===== src/rtl/risc8_intr_ctrl_if.sv =====
// rtl/risc8_intr_ctrl_if.sv - COM bus and dispatch handshake between datapath and interrupt controller
interface risc8_intr_ctrl_if;
   logic [7:0] com_addr;
   logic [7:0] com_wr;
   logic       com_we;
   logic [7:0] com_rd;
   logic       hold;
   logic       intr_ret;
   logic       interrupt;
   logic       in_service;

   modport master (
      output com_addr, com_wr, com_we, hold, intr_ret,
      input  com_rd, interrupt, in_service
   );

   modport slave (
      input  com_addr, com_wr, com_we, hold, intr_ret,
      output com_rd, interrupt, in_service
   );
endinterface


===== src/rtl/risc8_intr_ctrl.sv =====
// rtl/risc8_intr_ctrl.sv - edge-latched, priority-encoded interrupt controller for the 8-bit RISC core
module risc8_intr_ctrl #(
   parameter int         NSRC      = 8,
   parameter logic [7:0] BASE_ADDR = 8'h10
) (
   input  logic            clk,
   input  logic            rst,
   input  logic [NSRC-1:0] irq_in,
   risc8_intr_ctrl_if.slave bus
);

   // Bits at or above NSRC never exist, so they are forced to zero everywhere
   localparam logic [7:0] SRC_MASK  = 8'(~(16'hFFFF << NSRC));
   localparam logic [7:0] ADDR_MASK = BASE_ADDR;
   localparam logic [7:0] ADDR_PEND = BASE_ADDR + 8'd1;
   localparam logic [7:0] ADDR_CTRL = BASE_ADDR + 8'd2;
   localparam logic [7:0] ADDR_STAT = BASE_ADDR + 8'd3;

   typedef enum logic [1:0] {IDLE, FIRE, SERVICE} state_t;

   state_t     state, state_next;
   logic [7:0] irq_now, irq_prev, rise;
   logic [7:0] mask, pend, pend_next, elig;
   logic       gie;
   logic [2:0] last_id, grant_id;
   logic       dispatch;
   logic       wr_mask, wr_pend, wr_ctrl;

   assign irq_now = 8'(irq_in);
   assign rise    = irq_now & ~irq_prev;
   assign elig    = pend & mask;
   assign wr_mask = bus.com_we && (bus.com_addr == ADDR_MASK);
   assign wr_pend = bus.com_we && (bus.com_addr == ADDR_PEND);
   assign wr_ctrl = bus.com_we && (bus.com_addr == ADDR_CTRL);

   assign bus.interrupt  = (state == FIRE);
   assign bus.in_service = (state != IDLE);

   // Lowest set eligible index wins: scan downward so the last hit is the lowest
   always_comb begin
      grant_id = '0;
      for (int i = 7; i >= 0; i--) begin
         if (elig[i]) grant_id = 3'(i);
      end
   end

   // Next-state logic; dispatch marks the IDLE->FIRE transition
   always_comb begin
      state_next = state;
      dispatch   = 1'b0;
      case (state)
         IDLE: begin
            if (gie && (elig != 8'h00) && !bus.hold) begin
               state_next = FIRE;
               dispatch   = 1'b1;
            end
         end
         FIRE:    state_next = SERVICE;
         SERVICE: if (bus.intr_ret) state_next = IDLE;
         default: state_next = IDLE;
      endcase
   end

   // Pending update: clears (software and grant) first, new edges last so a set wins
   always_comb begin
      pend_next = pend;
      if (wr_pend) pend_next = pend_next & ~bus.com_wr;
      if (dispatch) pend_next[grant_id] = 1'b0;
      pend_next = (pend_next | rise) & SRC_MASK;
   end

   // State register
   always_ff @(posedge clk) begin
      if (rst) state <= IDLE;
      else     state <= state_next;
   end

   // Edge history, software registers and the dispatched id
   always_ff @(posedge clk) begin
      if (rst) begin
         irq_prev <= 8'hFF;
         mask     <= 8'h00;
         pend     <= 8'h00;
         gie      <= 1'b0;
         last_id  <= 3'd0;
      end else begin
         irq_prev <= irq_now;
         pend     <= pend_next;
         if (wr_mask)  mask    <= bus.com_wr & SRC_MASK;
         if (wr_ctrl)  gie     <= bus.com_wr[0];
         if (dispatch) last_id <= grant_id;
      end
   end

   // COM read: the one-hot source flag overrides the decode during FIRE
   always_comb begin
      bus.com_rd = 8'h00;
      if (state == FIRE) begin
         bus.com_rd = 8'd1 << last_id;
      end else begin
         case (bus.com_addr)
            ADDR_MASK: bus.com_rd = mask;
            ADDR_PEND: bus.com_rd = pend;
            ADDR_CTRL: bus.com_rd = {7'd0, gie};
            ADDR_STAT: bus.com_rd = {bus.in_service, 4'd0, last_id};
            default:   bus.com_rd = 8'h00;
         endcase
      end
   end

endmodule


===== src/flat_wrapper.sv =====
// flat-port wrapper written by rule: the top's interface ports become plain ports
module risc8_intr_ctrl_flat 
#(
   parameter int         NSRC      = 8,
   parameter logic [7:0] BASE_ADDR = 8'h10
)
  (clk, rst, irq_in, bus_com_addr, bus_com_wr, bus_com_we, bus_hold, bus_intr_ret, bus_com_rd, bus_interrupt, bus_in_service);
  risc8_intr_ctrl_if bus_i ();
  input  logic clk;
  input  logic rst;
  input  logic [NSRC-1:0] irq_in;
  input wire logic [$bits(bus_i.com_addr)-1:0] bus_com_addr;
  input wire logic [$bits(bus_i.com_wr)-1:0] bus_com_wr;
  input wire logic [$bits(bus_i.com_we)-1:0] bus_com_we;
  input wire logic [$bits(bus_i.hold)-1:0] bus_hold;
  input wire logic [$bits(bus_i.intr_ret)-1:0] bus_intr_ret;
  output wire logic [$bits(bus_i.com_rd)-1:0] bus_com_rd;
  output wire logic [$bits(bus_i.interrupt)-1:0] bus_interrupt;
  output wire logic [$bits(bus_i.in_service)-1:0] bus_in_service;
  assign bus_i.com_addr = bus_com_addr;
  assign bus_i.com_wr = bus_com_wr;
  assign bus_i.com_we = bus_com_we;
  assign bus_i.hold = bus_hold;
  assign bus_i.intr_ret = bus_intr_ret;
  assign bus_com_rd = bus_i.com_rd;
  assign bus_interrupt = bus_i.interrupt;
  assign bus_in_service = bus_i.in_service;
  risc8_intr_ctrl #(.NSRC(NSRC), .BASE_ADDR(BASE_ADDR)) u_core (.clk(clk), .rst(rst), .irq_in(irq_in), .bus(bus_i));
endmodule

===== config.mk =====
export PLATFORM = asap7
export DESIGN_NAME = risc8_intr_ctrl_flat
export DESIGN_NICKNAME = d
export VERILOG_FILES = /design/src/rtl/risc8_intr_ctrl_if.sv /design/src/rtl/risc8_intr_ctrl.sv /design/src/flat_wrapper.sv
export SDC_FILE = /design/constraint.sdc
export NUM_CORES = 1
export LEC_CHECK = 0
export BUFFER_PORTS_ARGS = -buffer_cell BUFx4_ASAP7_75t_R
export CAP_MARGIN = 40
export CORE_UTILIZATION = 50
export CORNER = BC
export CTS_BUF_LIST = BUFx8_ASAP7_75t_R
export DETAILED_ROUTE_END_ITERATION = 8
export GPL_ROUTABILITY_DRIVEN = 1
export GPL_TIMING_DRIVEN = 1
export PLACE_DENSITY_LB_ADDON = 0.2
export SYNTH_ARGS = -nofsm -noshare
export SYNTH_HDL_FRONTEND = slang
export SYNTH_SLANG_ARGS = --single-unit

===== constraint.sdc =====
# times in ps, capacitances in fF
create_clock -name clk -period 190 [get_ports clk]
set_input_delay 47.5 -clock clk [delete_from_list [all_inputs] [get_ports clk]]
set_output_delay 47.5 -clock clk [all_outputs]
set_load 1 [all_outputs]

==> results of run 1 <==
## metal layers
| layer | share of wire | wire length, µm |
|---|---|---|
| M7 | 0 | 0 |
| M6 | 0 | 0 |
| M5 | 0.037 | 19 |
| M4 | 0.094 | 48 |
| M3 | 0.47 | 241 |
| M2 | 0.39 | 199 |
## registers in the layout, indices dropped and copies added, names as in the netlist
register,flops
u_core.mask,8
u_core.irq_prev,8
u_core.last_id,3
u_core.state,2
u_core.gie,1
u_core.pend,8
## logic make-up after synthesis
| family | Yosys count | share of synthesized area |
|---|---|---|
| DFF | 30 | 0.357 |
| buffers and inverters | 32 | 0.0820 |
| and+or+nand+nor | 70 | 0.263 |
| AOI/OAI and AO/OA | 62 | 0.298 |
## how the worst max path moves through the flow
stage | from | end | cells past startpoint
2_1_floorplan | bus_com_addr[7] | bus_com_rd[7] | 5
3_3_place_gp | bus_com_addr[7] | bus_com_rd[7] | 7
3_5_place_dp | bus_com_addr[7] | bus_com_rd[7] | 7
4_1_cts | u_core.state[0]$_SDFFE_PP0P_ | bus_com_rd[7] | 6
5_1_grt | u_core.state[0]$_SDFFE_PP0P_ | bus_com_rd[7] | 6
6_report | bus_com_addr[2] | bus_com_rd[7] | 7
## repair_timing
action	in CTS	in global routing
hold endpoints to repair	0	0
gates cloned	0	0
pin swaps	9	1
hold buffers	0	0
setup buffers	2	1
gates resized for setup	7	10
endpoints found under the setup margin	8	9
## cell usage in the layout, fill, tap and decap left out, types with 3 or more instances in the layout
master,synthesis,routed
BUFx4,0,29
DFFHQNx1,30,29
NAND2x1,23,22
INVx1,23,20
BUFx3,0,17
OR2x2,14,14
AO21x1,13,13
OA211x2,12,12
AO32x1,10,10
AOI21x1,9,9
BUFx4f,0,9
NOR2x1,8,7
BUFx8,0,6
OR4x1,5,5
OA22x2,5,5
AND2x2,4,4
AND3x1,5,4
AND4x2,4,4
OR3x1,3,3
AO221x1,3,3
## worst register-to-register path, stage by stage, from the launching register on
cell and delay [ps]:
DFFHQNx2 43, BUFx3 19, OA22x2 20, AO32x1 27, AO21x1 24, OR4x1 26, AO32x1 22
## cell usage after synthesis
master	n	area share
OA211x2	12	0.057
AND3x1	5	0.018
AND4x2	4	0.019
OR3x1	3	0.011
INVx1	23	0.041
AO221x2	2	0.013
NOR2x1	8	0.029
DFFHQNx1	30	0.36
NAND2x1	23	0.082
OAI22x1	2	0.012
NOR3x1	1	0.0065
OA22x2	5	0.030
OR5x1	1	0.0048
BUFx2	5	0.015
INVx4	1	0.0036
OR4x1	5	0.021
BUFx6f	2	0.012
AND2x2	4	0.014
AO32x1	10	0.048
OAI21x1	2	0.0095
AOI211x1	2	0.014
AND4x1	2	0.0083
OA21x2	2	0.0083
BUFx12f	1	0.011
AOI21x1	9	0.043
OR2x2	14	0.050
AO221x1	3	0.018
AO21x1	13	0.046
## cell type report
cell class | instances | area share
clock buffers | 6 | 0.0326
inverters | 24 | 0.0358
multi-input cells | 132 | 0.435
flip-flops and latches | 30 | 0.272
well taps | 50 | 0.0453
repair buffers | 57 | 0.180
## power breakdown
group | total (mW) | switching (mW) | leakage, nW | internal, mW
sequential | 0.252 | 0.00547 | 4.77 | 0.246
clock | 0.222 | 0.0801 | 0.913 | 0.142
combinational | 0.0624 | 0.0266 | 16.5 | 0.0357
## through the flow
| stage | setup TNS (ps) | setup slack [ps] | util |
|---|---|---|---|
| floorplan | -17.4 | -13.9 | - |
| global placement | -354 | -38.9 | 0.648 |
| detailed placement | -352 | -39.6 | 0.648 |
| CTS | -226 | -37.0 | 0.677 |
| global route | -262 | -42.1 | 0.685 |
| finish | -227 | -37.6 | 0.685 |
==> out/metrics.yaml, run 1 <==
hold_path_class: "input pin to flop"
cts_buffers: 5
n_antenna_cell: 0
die-area_um2: 81.1
grt_pass1_wl_um: 840
stdcell_count: 299
final_area_um2: 32.2
relSlewSlack: 0.828
clkSinkCount: 30
grt_start_max_net_pins: 17
hold_path_end: "u_core.state[1]$_SDFFE_PP0P_"
slew_violations: 0
setup.worst_path.class: "input pin to primary output"
rsz0062_at_grt: "yes"
rrSetupSlack_ps: 6
status: "finished with violations"
drc: 0
clk_latency_ps: 35
power_leakage_nw: 22.2
clk_pin_slew_worst_paths_ps: 10
htreeDepth: 2
seqCellArea_um2: 8.76
path_max_fanout: 7
finalPower_uw: 536
crit_chain: "BUFx4, OR4x1, NOR3x1, BUFx3, AND4x2, OR3x1, BUFx4f"
grt_util_m3: 0.166
vias_per_cell: 6.65
globalRoutem4Util: 0.0333
worstSetupStartpointType: "input pin"
ys_types: 28
pin_count: 39
syn_area_um2: 24.5
synthCells: 194
ys.warnings.count: 1
end_kind: "primary output"
max-vdd-ir-drop_mv: 4.99
worst_ep_required_time_ps: 143
synth-seq-cells: 30
place.gp.congestion: 0.531
fp.dieH_um: 9.00
r2r_end: "u_core.pend[6]$_SDFF_PP0_"
fmax_ghz: 4.39
m2_usage: 0.177
grt_usage: 0.0830
max_stage_delay_ps: 31
hold_violations: 0
numPortBuffers: 38
reg2reg_from: "u_core.pend[0]$_SDFF_PP0_"
drt_iter0_markers: 28
grt_overflow_total: 0
cap_violations: 0
area_delta_synth_final_pct: 31.3
cts_tree: "done"
fill_cells: 259
fin_ws_ps: -37.6
ant_nets: 0
first_global_vias: 1940
root_buffer: "BUFx8"
dp_cells: 290
crit_arrival_ps: 180
final_nets: 279
start_util: 0.522
coreArea_um2: 47.0
crit_family: "simple AND/OR/NAND/NOR gates"
cts_buffer_depth: 2
dp_hpwl_um: 386
rows: 25
multi_input_area_um2: 14.0
avgRoutedWirePerCell_um: 1.70
syn_avg_cell_area_um2: 0.126
min_period_ps: 228
firstDrtPassIters: 4
die_x_um: 9.00
whs_path_depth: 2
cp_num_buf_inv: 3
setup_viol: 8
drt_wl_total_um: 509
slowest_stage: "OR4x1"
r2r_cells: 6
skew_ps: 1.19
worst_slew_pin_slew_ps: 54.9
hold-worst-slack_ps: 30.6
fin_crit_sh: 1.20
grt.busiest_layer: "M2"
min-delay-start: "rst"
violations: "negative setup slack"
powerDensity_nw_per_um2: 16700
yosysSeqAreaShare: 0.357
drive_gt1_frac: 0.458
synthesis.nets: 223
via_count: 1989
place_area_um2: 30.5
Power figures use the tool's default switching activity.
==> run 2, diff against run 1 <==
--- a/config.mk
+++ b/config.mk
@@ -6,8 +6,10 @@
 export NUM_CORES = 1
 export LEC_CHECK = 0
 export BUFFER_PORTS_ARGS = -buffer_cell BUFx4_ASAP7_75t_R
-export CAP_MARGIN = 40
-export CORE_UTILIZATION = 50
+export CAP_MARGIN = 30
+export CELL_PAD_IN_SITES_DETAIL_PLACEMENT = 1
+export CELL_PAD_IN_SITES_GLOBAL_PLACEMENT = 2
+export CORE_UTILIZATION = 33
 export CORNER = BC
 export CTS_BUF_LIST = BUFx8_ASAP7_75t_R
 export DETAILED_ROUTE_END_ITERATION = 8
==> out/metrics.yaml, run 2 (same netlist as run 1, synthesis figures left out) <==
power_leakage_nw: 22.3  # +0.63%
relSlewSlack: 0.826  # -0.00216
fp.dieH_um: 10.6  # +18%
status: "finished with violations"
avgRoutedWirePerCell_um: 1.81  # +6.0%
fmax_ghz: 4.49  # +2.2%
cap_violations: 0  # unchanged
stdcell_count: 318  # +6.4%
slew_violations: 0  # unchanged
drt_wl_total_um: 574  # +13%
setup_viol: 8  # unchanged
worstSetupStartpointType: "flop"
place.gp.congestion: 0.537  # +1.0%
clk_latency_ps: 36  # about the same
powerDensity_nw_per_um2: 16100  # -3.1%
skew_ps: 1.65  # +0.458 ps
drive_gt1_frac: 0.449  # -0.00861
dp_hpwl_um: 456  # +18%
max_stage_delay_ps: 40  # +9 ps
grt_overflow_total: 0  # unchanged
crit_chain: "INVx2, NAND2x2, AND3x1, OA211x2, OR3x1, BUFx4f"
drc: 0  # unchanged
fin_crit_sh: 1.17  # -0.0254
fin_ws_ps: -32.8  # +4.83 ps
violations: "negative setup slack"
grt_pass1_wl_um: 923  # +9.9%
crit_family: "simple AND/OR/NAND/NOR gates"
htreeDepth: 2  # unchanged
worst_ep_required_time_ps: 143  # about the same
m2Wirelength_um: 239  # +20%
cts_buffer_depth: 2  # unchanged
dr_wl_m3_um: 266  # +10%
min_period_ps: 223  # -4.83 ps
final_common_cell: "DFFHQNx1"
via_count: 2002  # +0.65%
pin_count: 39  # unchanged
final_cell_mix: "DFFHQNx1, BUFx4, INVx1, NAND2x1, BUFx3"
final_nets: 284  # +1.8%
max-vdd-ir-drop_mv: 3.45  # -31%
first_global_vias: 2073  # +6.9%
hold_buffers: 0  # unchanged
start_util: 0.341  # -0.180
grt_usage: 0.0652  # -0.0178
drt_iter0_markers: 72  # +160%
dp_cells: 306  # +5.5%
hold_path_class: "input pin to flop"
grt_start_max_net_pins: 17  # unchanged
finalPower_uw: 530  # -1.2%
n_antenna_cell: 0  # unchanged
numPortBuffers: 38  # unchanged
worst_slew_pin_slew_ps: 55.6  # +0.691 ps
clkSinkCount: 30  # unchanged
slowest_stage: "DFFHQNx1"
ant_nets: 0  # unchanged
cts_buffers: 5  # unchanged
hold_violations: 0  # unchanged
rows: 31  # +24%
rsz0062_at_grt: "yes"
cp_num_buf_inv: 2  # -1
setup.worst_path.class: "flop to primary output"
vias_per_cell: 6.30  # -5.4%
wl_m4_um: 39  # -19%
area_delta_synth_final_pct: 33.8
cts_tree: "done"
firstDrtPassIters: 4  # unchanged
path_max_fanout: 5  # -2
root_buffer: "BUFx8"
coreArea_um2: 71.9  # +53%
fin_util: 0.457  # -0.228
end_kind: "primary output"
reg_top3: "u_core.irq_prev: 8 flops, u_core.mask: 8 flops, u_core.pend: 8 flops"
clk_pin_slew_worst_paths_ps: 10  # about the same
die_x_um: 10.6  # +18%
die-area_um2: 113  # +39%
crit_arrival_ps: 175  # -5 ps
[run 2: changes by cell type in the layout (fill, tap and decap cells not counted), moves of 2 or more]
| cell | previous run | this run |
|---|---|---|
| BUFx3 | 17 | 22 |
| BUFx4f | 9 | 7 |
| BUFx6f | 2 | 4 |
| INVx1 | 20 | 23 |
[run 2: path summary, 6_finish.rpt]
| path | from | slack, ps | endpoint | cells after the start |
|---|---|---|---|---|
| max | u_core.state[0]$_SDFFE_PP0P_ | -33 | bus_com_rd[7] | 6 |
| min | rst | 31 | u_core.state[1]$_SDFFE_PP0P_ | 2 |
| max reg2reg | u_core.pend[0]$_SDFF_PP0_ | 9 | u_core.pend[6]$_SDFF_PP0_ | 6 |
| min reg2reg | u_core.irq_prev[7]$_SDFF_PP1_ | 38 | u_core.pend[7]$_SDFF_PP0_ | 1 |
[run 2: routing by layer]
layer  vias to the layer above  global-route usage  share of wire
M2                        1080               0.138           0.42
M7                           -                   0              0
M1                         818                   -              -
M4                          24              0.0243          0.068
M5                           0              0.0260          0.051
M3                          80               0.129           0.46
M6                           0                   0              0
[run 2: repair_timing]
item / 4_1_cts / 5_1_grt
resized for setup: 13 / 0
setup buffers: 2 / 2
endpoints found under the setup margin: 9 / 9
pin swaps: 9 / 8
[run 2: metrics by stage]
step / hold slack (ps) / TNS (ps) / cell area, µm² / setup WS (ps)
floorplan: 37.3 / -17.4 / 24.6 / -13.9
global placement: 37.6 / -373 / 31.2 / -44.6
detailed placement: 37.9 / -378 / 31.2 / -45.8
CTS: 30.3 / -251 / 32.6 / -35.8
global route: 31.2 / -284 / 32.8 / -38.5
finish: 31.0 / -239 / 32.8 / -32.8
[run 2: power breakdown]
| group | switching [mW] | internal (mW) |
|---|---|---|
| clock network | 0.0903 | 0.124 |
| registers | 0.00545 | 0.245 |
| logic | 0.0270 | 0.0376 |
[run 2: final cells by class]
cell class / count / area [µm²]
Clock buffer: 5 / 0.875
Fill cell: 467 / 39.0
Timing Repair Buffer: 62 / 6.28
Clock inverter: 3 / 0.160
Sequential cell: 30 / 8.75
Tap cell: 62 / 1.81
Multi-Input combinational cell: 132 / 13.8
Inverter: 24 / 1.12
==> run 3, diff against run 2 <==
--- a/config.mk
+++ b/config.mk
@@ -6,7 +6,7 @@
 export NUM_CORES = 1
 export LEC_CHECK = 0
 export BUFFER_PORTS_ARGS = -buffer_cell BUFx4_ASAP7_75t_R
-export CAP_MARGIN = 30
+export CAP_MARGIN = 20
 export CELL_PAD_IN_SITES_DETAIL_PLACEMENT = 1
 export CELL_PAD_IN_SITES_GLOBAL_PLACEMENT = 2
 export CORE_UTILIZATION = 33
@@ -15,7 +15,7 @@
 export DETAILED_ROUTE_END_ITERATION = 8
 export GPL_ROUTABILITY_DRIVEN = 1
 export GPL_TIMING_DRIVEN = 1
-export PLACE_DENSITY_LB_ADDON = 0.2
+export PLACE_DENSITY = 0.81
 export SYNTH_ARGS = -nofsm -noshare
 export SYNTH_HDL_FRONTEND = slang
 export SYNTH_SLANG_ARGS = --single-unit
==> out/metrics.yaml, run 3 (same netlist as run 1, synthesis figures left out) <==
drt_wl_total_um: 568  # -1.0%
coreArea_um2: 71.9  # unchanged
grt_start_max_net_pins: 17  # unchanged
rsz0062_at_grt: "yes"
rows: 31  # unchanged
end_kind: "primary output"
pin_count: 39  # unchanged
area_delta_synth_final_pct: 32.0
start_util: 0.341  # unchanged
via_count: 1982  # -1.0%
fin_crit_sh: 1.19  # +0.0163
reg2reg_from: "u_core.pend[0]$_SDFF_PP0_"
seqCellArea_um2: 8.75  # unchanged
hold-worst-slack_ps: 31.9  # +0.876 ps
grt_overflow_total: 0  # unchanged
min-delay-start: "irq_in[0]"
drc: 0  # unchanged
clk_latency_ps: 35  # about the same
clk_pin_slew_worst_paths_ps: 10  # about the same
final_common_cell: "BUFx4"
cap_violations: 0  # unchanged
hold_path_end: "u_core.pend[0]$_SDFF_PP0_"
worst_ep_required_time_ps: 143  # about the same
vias_per_cell: 6.31  # +0.26%
die_x_um: 10.6  # unchanged
fp.dieH_um: 10.6  # unchanged
hold_path_class: "input pin to flop"
dr_wl_m3_um: 262  # -1.5%
power_leakage_nw: 21.9  # -1.9%
root_buffer: "BUFx8"
powerDensity_nw_per_um2: 16100  # -0.19%
final_cell_mix: "BUFx4, DFFHQNx1, INVx1, NAND2x1, BUFx3"
violations: "negative setup slack"
max_stage_delay_ps: 38  # -2 ps
worstSetupStartpoint: "u_core.state[0]$_SDFFE_PP0P_"
fin_util: 0.451  # -0.00609
dp_hpwl_um: 457  # about the same
numPortBuffers: 38  # unchanged
cts_buffers: 5  # unchanged
crit_chain: "INVx1, NAND2x1, AND3x1, OA211x2, OR3x1, BUFx4f"
grt_pass1_wl_um: 933  # +1.1%
die-area_um2: 113  # unchanged
first_global_vias: 2072  # -0.048%
relSlewSlack: 0.833  # +0.00721
place.gp.congestion: 0.545  # +1.5%
htreeDepth: 2  # unchanged
m2Wirelength_um: 239  # unchanged
min_period_ps: 226  # +3.10 ps
fmax_ghz: 4.43  # -1.4%
crit_arrival_ps: 178  # +3 ps
drive_gt1_frac: 0.433  # -0.0167
skew_ps: 1.55  # -0.0984 ps
r2r_cells: 6  # unchanged
setup_tns_ps: -272  # -33.4 ps
status: "finished with violations"
max-vdd-ir-drop_mv: 3.63  # +5.0%
multi_input_area_um2: 13.8  # -0.42%
slowest_stage: "DFFHQNx1"
ant_nets: 0  # unchanged
grt_usage: 0.0655  # +0.000295
setup.worst_path.class: "flop to primary output"
worstSetupStartpointType: "flop"
fill_cells: 485  # +3.9%
drt_iter0_markers: 37  # -49%
whs_path_depth: 3  # +1
slew_violations: 0  # unchanged
fin_ws_ps: -35.9  # -3.10 ps
path_max_fanout: 4  # -1
rrSetupSlack_ps: 9  # about the same
cts_tree: "done"
clkSinkCount: 30  # unchanged
setup_viol: 8  # unchanged
r2r_end: "u_core.pend[6]$_SDFF_PP0_"
hold_violations: 0  # unchanged
worst_slew_pin_slew_ps: 53.3  # -2.31 ps
cts_buffer_depth: 2  # unchanged
wl_m4_um: 39  # unchanged
reg_top3: "u_core.irq_prev: 8 flops, u_core.mask: 8 flops, u_core.pend: 8 flops"
n_antenna_cell: 0  # unchanged
hold_buffers: 0  # unchanged
finalPower_uw: 522  # -1.5%
avgRoutedWirePerCell_um: 1.81  # +0.22%
final_nets: 281  # -1.1%
firstDrtPassIters: 3  # -1
## run 3: changes by cell type in the layout (fill, tap and decap cells not counted), sizes merged
cell	previous run	this run
INV	27	26
BUF	67	64
## run 3: worst max path at each step
stage	end	depth (start not counted)
3_3_place_gp	bus_com_rd[4]	7
4_1_cts	bus_com_rd[4]	6
6_report	bus_com_rd[7]	6
5_1_grt	bus_com_rd[7]	6
3_5_place_dp	bus_com_rd[4]	7
2_1_floorplan	bus_com_rd[7]	5
## run 3: where the power goes
group | internal (mW) | leakage (nW) | switching (mW)
Clock | 0.121 | 0.794 | 0.0856
Combinational | 0.0369 | 16.4 | 0.0273
Sequential | 0.246 | 4.72 | 0.00517
## run 3: critical path: cells and delay by family (launching register included)
kind | cells | cell delay (ps)
buffers and inverters | 2 | 26
DFF | 1 | 38
AOI/OAI and AO/OA | 1 | 26
and+or+nand+nor | 3 | 52
## run 3: area by class of cell
type / count / area share
multi-input cells: 132 / 0.425
flip-flops and latches: 30 / 0.270
repair buffers: 59 / 0.185
well taps: 62 / 0.0558
inverters: 24 / 0.0342
clock buffers: 5 / 0.0270
clock inverters: 2 / 0.00270
## run 3: timing repair
| action | CTS | global route |
|---|---|---|
| setup buffers | 1 | 0 |
| pin swaps | 5 | 2 |
| endpoints found under the setup margin | 8 | 9 |
| gates resized for setup | 7 | 0 |
| hold endpoints to repair | 0 | 0 |
## run 3: routing by layer
metal | up-vias | part of all wire | GRT usage
M1 | 811 | - | -
M2 | 1076 | 0.42 | 0.139
M3 | 70 | 0.46 | 0.131
M4 | 25 | 0.069 | 0.0250
M5 | 0 | 0.048 | 0.0234
M6 | 0 | 0 | 0
M7 | - | 0 | 0
## run 3: per-stage QoR
step / instance area [µm²] / cells / setup slack, ps
floorplan: 24.6 / 194 / -13.9
global placement: 31.2 / 306 / -38.7
detailed placement: 31.2 / 306 / -40.9
CTS: 32.4 / 314 / -35.7
global route: 32.4 / 314 / -41.3
finish: 32.4 / 314 / -35.9
